===== config.mk =====
export PLATFORM = asap7
export DESIGN_NAME = mem_port_arbiter
export DESIGN_NICKNAME = d
export VERILOG_FILES = /design/src/rtl/mem_port_arbiter.sv
export SDC_FILE = /design/constraint.sdc
export NUM_CORES = 1
export LEC_CHECK = 0
export BUFFER_PORTS_ARGS = -buffer_cell BUFx4_ASAP7_75t_R
export CAP_MARGIN = 20
export CELL_PAD_IN_SITES_DETAIL_PLACEMENT = 0
export CELL_PAD_IN_SITES_GLOBAL_PLACEMENT = 1
export CORE_UTILIZATION = 32
export CORNER = BC
export CTS_BUF_LIST = BUFx4_ASAP7_75t_R BUFx8_ASAP7_75t_R
export CTS_CLUSTER_SIZE = 24
export DETAILED_ROUTE_END_ITERATION = 10
export GPL_ROUTABILITY_DRIVEN = 0
export PLACE_DENSITY_LB_ADDON = 0.1
export SLEW_MARGIN = 40
export SYNTH_ARGS = -nofsm -noshare
export SYNTH_HDL_FRONTEND = slang
export SYNTH_SLANG_ARGS = --single-unit

===== constraint.sdc =====
# times in ps, capacitances in fF
create_clock -name clk -period 180 [get_ports clk]
set_input_delay 0 -clock clk [delete_from_list [all_inputs] [get_ports clk]]
set_output_delay 0 -clock clk [all_outputs]
set_load 3 [all_outputs]

===== src/rtl/mem_port_arbiter.sv =====
// Round-robin arbiter sharing one synchronous memory port between CPU and I/O; grant 1 cycle after req sample.
// Latency: writes 2 cycles, reads RD_LAT+2 cycles to rvalid; losers hold req and are served next IDLE.
module mem_port_arbiter #(
  parameter int ADDR_W = 16,
  parameter int DATA_W = 16,
  parameter int RD_LAT = 2
) (
  input  logic              clk,
  input  logic              reset,
  input  logic              cpu_req,
  input  logic              cpu_we,
  input  logic [ADDR_W-1:0] cpu_addr,
  input  logic [DATA_W-1:0] cpu_wdata,
  output logic              cpu_gnt,
  output logic              cpu_rvalid,
  output logic [DATA_W-1:0] cpu_rdata,
  input  logic              io_req,
  input  logic              io_we,
  input  logic [ADDR_W-1:0] io_addr,
  input  logic [DATA_W-1:0] io_wdata,
  output logic              io_gnt,
  output logic              io_rvalid,
  output logic [DATA_W-1:0] io_rdata,
  output logic [ADDR_W-1:0] mem_addr,
  output logic [DATA_W-1:0] mem_wdata,
  output logic              mem_wren,
  input  logic [DATA_W-1:0] mem_q,
  output logic              busy
);

  localparam int CNT_W = 3;

  typedef enum logic [1:0] {
    IDLE,
    ACCESS,
    WAIT
  } state_t;

  state_t              state;
  state_t              state_nxt;
  logic                win_io;
  logic                prio_io;
  logic                we_q;
  logic [ADDR_W-1:0]   addr_q;
  logic [DATA_W-1:0]   wdata_q;
  logic [CNT_W-1:0]    cnt;
  logic                pick_io;
  logic                any_req;
  logic                capture;

  // IO wins only if CPU is idle or CPU was served last.
  assign any_req = cpu_req | io_req;
  assign pick_io = io_req & (~cpu_req | prio_io);
  assign capture = (state == WAIT) && (cnt == CNT_W'(1));

  always_comb begin
    state_nxt = state;
    case (state)
      IDLE:    if (any_req) state_nxt = ACCESS;
      ACCESS:  state_nxt = we_q ? IDLE : WAIT;
      WAIT:    if (cnt == CNT_W'(1)) state_nxt = IDLE;
      default: state_nxt = IDLE;
    endcase
  end

  always_ff @(posedge clk) begin
    if (reset) begin
      state      <= IDLE;
      win_io     <= 1'b0;
      prio_io    <= 1'b0;
      we_q       <= 1'b0;
      addr_q     <= '0;
      wdata_q    <= '0;
      cnt        <= '0;
      cpu_rdata  <= '0;
      io_rdata   <= '0;
      cpu_rvalid <= 1'b0;
      io_rvalid  <= 1'b0;
    end else begin
      state      <= state_nxt;
      cpu_rvalid <= capture & ~win_io;
      io_rvalid  <= capture & win_io;
      case (state)
        IDLE: begin
          if (any_req) begin
            win_io  <= pick_io;
            prio_io <= ~pick_io;
            we_q    <= pick_io ? io_we    : cpu_we;
            addr_q  <= pick_io ? io_addr  : cpu_addr;
            wdata_q <= pick_io ? io_wdata : cpu_wdata;
          end
        end
        ACCESS: begin
          if (!we_q) cnt <= CNT_W'(RD_LAT);
        end
        WAIT: begin
          cnt <= cnt - CNT_W'(1);
          if (capture) begin
            if (win_io) io_rdata  <= mem_q;
            else        cpu_rdata <= mem_q;
          end
        end
        default: cnt <= '0;
      endcase
    end
  end

  assign busy      = (state != IDLE);
  assign cpu_gnt   = (state == ACCESS) & ~win_io;
  assign io_gnt    = (state == ACCESS) & win_io;
  assign mem_wren  = (state == ACCESS) & we_q;
  assign mem_addr  = addr_q;
  assign mem_wdata = wdata_q;

endmodule

==> run summary, run 1 <==
Worst setup SP type: register
buffer and inverter count on the worst path: 2
GRT Total Usage: 0.0725
number of global-route vias before repair: 4479
Worst-path clk slew: 17 ps
Worst EP required: 225 ps
TNS Setup: 0 ps
average routed wire per standard cell: 1.57 µm
clk root buf: BUFx4
Via density: 5.61
CP Class: reg2reg
crit path capture: mem_addr[12]$_SDFFE_PP0P_
total die area: 211 µm²
Max Slew Vio Count: 0
Compound-Gate Fraction of Synth Area: 0.199
combinational group share of total power: 0.320
combinational family with the most area after synthesis: simple AND/OR/NAND/NOR gates
Hold Vio Cnt, Final: 0
Yosys warning count: 1
post-synthesis net count: 462
cell leakage power: 53.7 nW
Clock Latency Late Sink: 47 ps
Worst-Margin Slew: 45.9 ps
die width: 14.5 µm
core area: 155 µm²
r2r worst-path depth: 6
#FFs+latches synth: 74
initial core utilization: 0.324
Worst EP arrival: 220 ps
Worst Setup End Kind: register
post-synthesis cell type count: 23
TritonCTS clock tree: done
setup violators final: 0
clock share of power: 0.241
VDD IR max: 4520 µV
internal reg-to-reg setup slack: 6 ps
largest cells by area after synthesis: DFFHQNx1 43%, AO221x1 9.6%, AND2x4 8.7%, OA211x2 7.9%, INVx1 6.5%
simple-gate share of the synthesized area: 0.248
CP Launch Point: state[0]$_SDFFE_PP0P_
first drt pass iteration count: 4
post-route minimum period: 174 ps
switch share: 0.277
final cycle utilization of the critical path: 0.969
area of the mapped netlist: 50.1 µm²
CTS Buffer Depth: 2
routed vias: 4505
IO Pins: 156
maxcap violations: 0
sequential area share after synthesis: 0.430
top-area cell type share of the netlist area: 0.430
final WL: 1260 µm
FF-to-FF End: mem_addr[12]$_SDFFE_PP0P_
FMAX: 5.73 GHz
outcome: finished clean
CTS buffer count: 9
relative slew slack: 0.856
IO buf count: 155
Vert. Die Dim: 14.5 µm
grt ovf: 0
Hold Crit Class: in2reg
# diodes: 0
Syn Area/Cell: 0.133 µm²
number of remaining DRC errors: 0
Placed Area: 68.2 µm²
xor and xnor area share after synthesis: 0
std cell rows: 46
adder-cell area share of the yosys netlist: 0
biggest area consumer among synthesized cells: DFFHQNx1
Hold WS: 3.02 ps
final net count: 793
Slowest-stage cell, CP: DFFHQNx2
first-pass GRT wire length: 1960 µm
Max stage delay on crit path: 45 ps
fin area: 82.4 µm²
remaining antenna violation count: 0
CP max FO: 19
clk sinks: 74
final instance count without filler cells: 803
placed instance count: 614
Cell Int Power: 0.00117 W
Layout area overhead: 64.4%
power per cell area: 19600 mW/mm²
Max H-tree Level: 3
commonest non-fill, non-tap cells in the layout: 173 x BUFx2, 166 x BUFx4, 73 x INVx1
top cell family by delay on the critical path: compound AO/OA/AOI/OAI gates
skew final: 2.82 ps
CP Depth: 6
Cells after Synth: 376
largest net degree at the start of global routing: 23
Critical Path, Cell by Cell: BUFx6f, AND2x4, OA211x2, BUFx6f, AO221x1, AND2x4
switching pwr: 0.000449 W
Reg power frac: 0.438
FF-to-FF Start: state[0]$_SDFFE_PP0P_
initial DRC count: 87
most common cell after layout, fill and taps aside: BUFx2
RSZ-0062 raised after global routing: false
layout cell share with drive strength beyond 1: 0.622
Detail Placement HPWL: 883 µm
[routing by layer]
layer  up-vias  global-route usage  wire length, µm
M7           -                   0                0
M4          94              0.0347              124
M1        1883                   -                -
M5           0              0.0387               80
M6           0                   0                0
M2        2275               0.149              482
M3         253               0.134              572
[per-stage QoR]
step	worst slack (ps)	total power (W)	utilization
after global routing	1.74	0.00167	0.532
after floorplan	4.15	0.00101	-
after global placement	7.57	0.00116	0.440
after detailed placement	7.67	0.00116	0.440
after CTS	3.75	0.00161	0.510
final	5.60	0.00162	0.532
[power groups by stage]
stage	Clock [W]	Sequential, W	Combinational (W)
after floorplan	0	0.000728	0.000279
after global placement	0	0.000731	0.000432
after detailed placement	0	0.000731	0.000432
after CTS	0.000398	0.000709	0.000499
after global routing	0.000417	0.000710	0.000540
final	0.000390	0.000709	0.000518
[cells in the mapped netlist]
| master | instances |
|---|---|
| BUFx2 | 9 |
| AND2x4 | 30 |
| INVx1 | 74 |
| AO21x1 | 3 |
| OR2x2 | 2 |
| NAND2x1 | 35 |
| NAND2x2 | 1 |
| AOI211x1 | 1 |
| AND3x1 | 6 |
| OR3x1 | 3 |
| AO221x1 | 33 |
| AOI21x1 | 3 |
| OAI21x1 | 1 |
| BUFx3 | 10 |
| NOR2x1 | 37 |
| OR5x1 | 2 |
| DFFHQNx1 | 74 |
| BUFx4f | 2 |
| BUFx6f | 7 |
| AND2x2 | 5 |
| OA21x2 | 3 |
| OA211x2 | 34 |
| INVx5 | 1 |
[state kept, by name, summed over array words and instances (netlist names)]
name / cells
state: 2
mem_addr: 16
win_io: 1
we_q: 1
cnt: 3
io_rdata: 16
mem_wdata: 16
cpu_rvalid: 1
cpu_rdata: 16
prio_io: 1
io_rvalid: 1
[cell type report]
class                           count  area (µm²)
Fill cell                         789        72.5
Timing Repair Buffer              348        30.9
Multi-Input combinational cell    199        22.4
Sequential cell                    74        21.6
Inverter                           75        3.35
Tap cell                           92        2.68
Clock buffer                       12        1.30
Clock inverter                      3       0.190
[worst min-delay path by stage]
stage | from | end | slack, ps | cells past startpoint
6_report | mem_q[12] | io_rdata[12]$_SDFFE_PP0P_ | 3 | 4
5_1_grt | mem_q[14] | io_rdata[14]$_SDFFE_PP0P_ | 0.06 | 4
4_1_cts | cpu_wdata[14] | mem_wdata[14]$_SDFFE_PP0P_ | -15 | 3
3_5_place_dp | reset | cnt[2]$_SDFFE_PP0P_ | 18 | 2
3_3_place_gp | reset | cnt[1]$_SDFFE_PP0P_ | 18 | 2
2_1_floorplan | mem_q[0] | cpu_rdata[0]$_SDFFE_PP0P_ | 11 | 1
[repair_timing]
item / in CTS / in global routing
setup endpoints to repair: 3 / 1
gates resized for setup: 1 / 1
endpoints found under the hold margin: 70 / 26
gates cloned: 0 / 1
pin swaps: 0 / 2
setup buffers: 1 / 0
hold buffers: 127 / 46
[worst min-delay path, stage by stage]
cell     delay (ps)
BUFx2            10
BUFx4            17
BUFx2            14
OA211x2          21
[kinds of logic after synthesis]
kind of cell / after synthesis
flops: 74
simple gates: 121
compound gates: 78
buf+inv: 103
No activity file was read; power rests on OpenSTA's default activity.
==> run 2: changes to the inputs <==
CELL_PAD_IN_SITES_DETAIL_PLACEMENT = unset   (was 0)
CELL_PAD_IN_SITES_GLOBAL_PLACEMENT = unset   (was 1)
PLACE_DENSITY_LB_ADDON = unset   (was 0.1)
==> run 2 against run 1 <==
  * Maximum frequency is 2.4% lower
  * Critical path depth unchanged
  * Routed wire length grew 8.3%
  * Via count increased by 2.1%
  * Sequential cell count is the same
  * Register-to-register slack lost 4 ps
  * Count of clock-buffer cells in the layout up 1
  * Cell count increased by 0.25%
  * Setup slack got worse by 4.2 ps
  * Combinational power hardly changed
  * Die area unchanged
  * Critical endpoint is now io_rdata[8]$_SDFFE_PP0P_
  * Largest cell class unchanged
  * Largest power group unchanged
==> run summary, run 2 (synthesis results as in run 1) <==
placed instance count: 612
Max Slew Vio Count: 0
commonest non-fill, non-tap cells in the layout: 174 x BUFx2, 168 x BUFx4, 73 x INVx1, 73 x DFFHQNx1, 37 x NOR2x1
Worst-Margin Slew: 57.1 ps
grt ovf: 0
GRT Total Usage: 0.0770
Hold Vio Cnt, Final: 0
Layout area overhead: 64.4%
FMAX: 5.60 GHz
CTS buffer count: 9
initial DRC count: 151
setup violators final: 0
Hold Crit Class: in2reg
number of global-route vias before repair: 4454
post-route core utilization: 0.532
largest net degree at the start of global routing: 36
TritonCTS clock tree: done
remaining antenna violation count: 0
clk root buf: BUFx4
first drt pass iteration count: 4
CP Class: reg2reg
number of remaining DRC errors: 0
maxcap violations: 0
Max H-tree Level: 3
clk sinks: 74
worst hold stages: 4
Worst EP arrival: 218 ps
r2r worst-path depth: 6
power per cell area: 19700 mW/mm²
IO buf count: 155
Worst setup SP type: register
Via density: 5.71
core area: 155 µm²
final WL: 1360 µm
Detail Placement HPWL: 881 µm
cell leakage power: 53.8 nW
final net count: 794
Clock Latency Late Sink: 47 ps
average routed wire per standard cell: 1.69 µm
layout cell share with drive strength beyond 1: 0.621
outcome: finished clean
skew final: 2.76 ps
Worst-path clk slew: 17 ps
die width: 14.5 µm
final instance count without filler cells: 805
IO Pins: 156
RSZ-0062 raised after global routing: true
std cell rows: 46
VDD IR max: 5680 µV
initial core utilization: 0.324
post-route minimum period: 179 ps
Worst EP required: 219 ps
relative slew slack: 0.822
total die area: 211 µm²
routed vias: 4599
most common cell after layout, fill and taps aside: BUFx2
first-pass GRT wire length: 2080 µm
Worst Setup End Kind: register
final cycle utilization of the critical path: 0.992
CP max FO: 24
CTS Buffer Depth: 2
TNS Setup: 0 ps
# diodes: 0
Vert. Die Dim: 14.5 µm
-- run 2: final cells by class --
cell class,count,area (µm²)
multi-input cells,199,22.4
flip-flops and latches,74,21.6
clock buffers,13,1.40
repair buffers,349,30.8
clock inverters,3,0.175
well taps,92,2.68
inverters,75,3.35
fillers,718,72.5
-- run 2: per-stage QoR --
stage / cell area (µm²) / worst slack [ps] / total power (W) / hold WS [ps]
after floorplan: 50.1 / 4.15 / 0.00101 / 11.1
after global placement: 67.8 / 7.90 / 0.00116 / 17.3
after detailed placement: 67.8 / 6.78 / 0.00116 / 17.6
after CTS: 78.9 / 3.89 / 0.00161 / -15.6
after global routing: 82.4 / -1.04 / 0.00167 / 0.116
final: 82.4 / 1.37 / 0.00163 / 2.29
-- run 2: final timing paths --
path                       startpoint                         to  slack, ps
min                         mem_q[13]  io_rdata[13]$_SDFFE_PP0P_          2
min reg2reg  io_rdata[9]$_SDFFE_PP0P_   io_rdata[9]$_SDFFE_PP0P_         57
max             state[0]$_SDFFE_PP0P_   io_rdata[8]$_SDFFE_PP0P_          1
max reg2reg     state[0]$_SDFFE_PP0P_   io_rdata[8]$_SDFFE_PP0P_          1
-- run 2: power by group --
| part | switching (W) | total, W | internal [W] |
|---|---|---|---|
| Clock | 0.000214 | 0.000403 | 0.000188 |
| Sequential | 0.0000313 | 0.000709 | 0.000678 |
| Combinational | 0.000207 | 0.000515 | 0.000309 |
| Total | 0.000452 | 0.00163 | 0.00117 |
-- run 2: layer usage --
layer	wire, µm	GRT usage	share of wire	vias to the layer above
M7	0	0	0	-
M6	0	0	0	0
M5	64	0.0321	0.047	0
M4	171	0.0506	0.13	81
M3	637	0.146	0.47	302
M2	489	0.150	0.36	2330
M1	-	-	-	1886
-- run 2: critical path, cell delays in order, from the launching register on --
cell	delay, ps
DFFHQNx2	45
BUFx3	16
NAND2x2	7
OR5x1	39
BUFx6f	22
NAND2x1	12
OA211x2	20
-- run 2: what timing repair did --
action / in CTS / in global routing
hold buffers: 128 / 46
endpoints found under the hold margin: 70 / 28
pin swaps: 0 / 1
gates resized for setup: 1 / 1
setup buffers: 2 / 0
cloned: 0 / 1
endpoints found under the setup margin: 3 / 14
==> run 3: changes to the inputs <==
ABC_AREA = 1   (was unset)
GPL_TIMING_DRIVEN = 1   (was unset)
REMOVE_ABC_BUFFERS = 1   (was unset)
==> run 3 against run 2 <==
  * Sequential share of layout area shrank 3.9 points
  * Largest cell class unchanged
  * Maximum frequency rose by 2.4%
  * Clock skew decreased by 0.13 ps
  * Critical endpoint is now mem_addr[9]$_SDFFE_PP0P_
  * Die area is 21% higher
  * Count of clock-buffer cells in the layout unchanged
  * Largest power group unchanged
  * Critical path type unchanged
  * Setup slack improved by 4.2 ps
==> run summary, run 3 <==
largest cells by area after synthesis: DFFHQNx1 34%, AOI21x1 12%, OAI21x1 12%, INVx1 7.3%, AND3x1 5.5%
CP Class: reg2reg
IO Pins: 156
Syn Area/Cell: 0.121 µm²
Hold WS: 4.90 ps
final net count: 960
first-pass GRT wire length: 2420 µm
RSZ-0062 raised after global routing: false
top-area cell type share of the netlist area: 0.345
skew final: 2.63 ps
final WL: 1510 µm
std cell rows: 51
register area: 21.6 µm²
relative slew slack: 0.770
Placed Area: 80.1 µm²
commonest non-fill, non-tap cells in the layout: 198 x BUFx2, 167 x BUFx4, 105 x INVx1
Worst-path clk slew: 17 ps
Most used DFF post-synth: DFFHQNx1
layout cell share with drive strength beyond 1: 0.529
grt M4 use: 0.0434
Top Usage Layer GRT: M2
initial core utilization: 0.326
FMAX: 5.73 GHz
Critical Path, Cell by Cell: NAND2x2, BUFx6f, AND3x1, OAI21x1, BUFx2, AOI21x1
Cells after Synth: 518
Layout area overhead: 54.8%
Max H-tree Level: 3
outcome: finished clean
final cycle utilization of the critical path: 0.969
adder-cell area share of the yosys netlist: 0
combinational family with the most area after synthesis: compound AO/OA/AOI/OAI gates
cell leakage power: 60.9 nW
power per cell area: 18200 mW/mm²
number of global-route vias before repair: 5182
IO buf count: 155
Synth async-reset ratio: 0
final instance count without filler cells: 981
core area: 192 µm²
total die area: 255 µm²
Worst setup SP type: register
largest net degree at the start of global routing: 49
post-synthesis cell type count: 22
M2 Usage GRT: 0.156
fin area: 96.8 µm²
GRT Total Usage: 0.0713
Layout fillers: 942
area of the mapped netlist: 62.5 µm²
routed vias: 5342
die width: 16.0 µm
clk root buf: BUFx4
Yosys warning count: 1
remaining antenna violation count: 0
VDD IR max: 4170 µV
grt ovf: 0
Worst-Margin Slew: 73.5 ps
CP max FO: 17
Compound-Gate Fraction of Synth Area: 0.259
internal reg-to-reg setup slack: 6 ps
placed instance count: 761
Slowest-stage cell, CP: DFFHQNx1
first drt pass iteration count: 4
maxcap violations: 0
Vert. Die Dim: 16.0 µm
Multi-input gate area: 31.8 µm²
sequential area share after synthesis: 0.345
Clock Latency Late Sink: 47 ps
number of remaining DRC errors: 0
Detail Placement HPWL: 1110 µm
simple-gate share of the synthesized area: 0.248
Max Slew Vio Count: 0
TritonCTS clock tree: done
most frequent cell after synthesis: INVx1
xor and xnor area share after synthesis: 0
Max stage delay on crit path: 47 ps
most instantiated cells after synthesis: 105 x INVx1, 74 x DFFHQNx1, 67 x AOI21x1
average routed wire per standard cell: 1.54 µm
Worst EP arrival: 208 ps
Worst Setup End Kind: register
clk sinks: 74
most common cell after layout, fill and taps aside: BUFx2
biggest area consumer among synthesized cells: DFFHQNx1
initial DRC count: 86
M3 usage: 0.130
# diodes: 0
post-route core utilization: 0.505
post-route minimum period: 174 ps
CTS Buffer Depth: 2
setup violators final: 0
Hold Vio Cnt, Final: 0
Hold Crit Class: in2reg
CTS buffer count: 9
Worst EP required: 213 ps
Via density: 5.45
#FFs+latches synth: 74
-- run 3: changes by cell type after synthesis, sizes merged, moves of 4 or more --
cell,previous run,this run
AOI21,3,67
OA211,34,1
BUF,28,37
NOR2,37,44
AO221,33,0
INV,75,108
AND3,6,39
OAI21,1,66
NAND2,36,40
-- run 3: metal layers --
| layer | routed length [µm] | share of wire |
|---|---|---|
| M3 | 682 | 0.45 |
| M2 | 600 | 0.40 |
| M5 | 50 | 0.033 |
| M4 | 178 | 0.12 |
| M7 | 0 | 0 |
| M6 | 1 | 0.00066 |
-- run 3: path summary, 6_finish.rpt --
check	start	end	cells past startpoint
max	prio_io$_SDFFE_PP0P_	mem_addr[9]$_SDFFE_PP0P_	6
min	reset	mem_wdata[7]$_SDFFE_PP0P_	4
max reg2reg	prio_io$_SDFFE_PP0P_	mem_addr[9]$_SDFFE_PP0P_	6
min reg2reg	cpu_rdata[11]$_SDFFE_PP0P_	cpu_rdata[11]$_SDFFE_PP0P_	2
-- run 3: logic make-up after synthesis --
kind of cell    after synthesis
simple gates                159
buf+inv                     145
flops                        74
compound gates              140
-- run 3: critical path, delay by kind of cell (launching register included) --
family          cells  cell delay (ps)
simple gates        2               52
flops               1               47
buf+inv             2               43
compound gates      2               15
-- run 3: metrics by stage --
| step | setup slack (ps) | total power [W] | TNS (ps) |
|---|---|---|---|
| 2_1_floorplan | -105 | 0.00104 | -3678 |
| 3_3_place_gp | 19.0 | 0.00126 | 0 |
| 3_5_place_dp | 17.1 | 0.00126 | 0 |
| 4_1_cts | 3.85 | 0.00174 | 0 |
| 5_1_grt | 1.35 | 0.00182 | 0 |
| 6_report | 5.55 | 0.00176 | 0 |
-- run 3: power by group --
part           switching (W)  internal, W
registers          0.0000194     0.000678
logic               0.000323     0.000339
clock network       0.000211     0.000188
total               0.000553      0.00121
-- run 3: timing repair --
item                                    in CTS  in global routing
endpoints found under the setup margin       0                 24
setup buffers                                0                  6
endpoints found under the hold margin       68                 30
hold buffers                               156                 42
gates resized for setup                      0                  2
-- run 3: cell type report --
cell class              instances  share of cell area
clock buffers                  13              0.0145
clock inverters                 3             0.00181
inverters                     108              0.0498
multi-input cells             299               0.329
flip-flops and latches         74               0.223
well taps                     102              0.0307
repair buffers                382               0.351
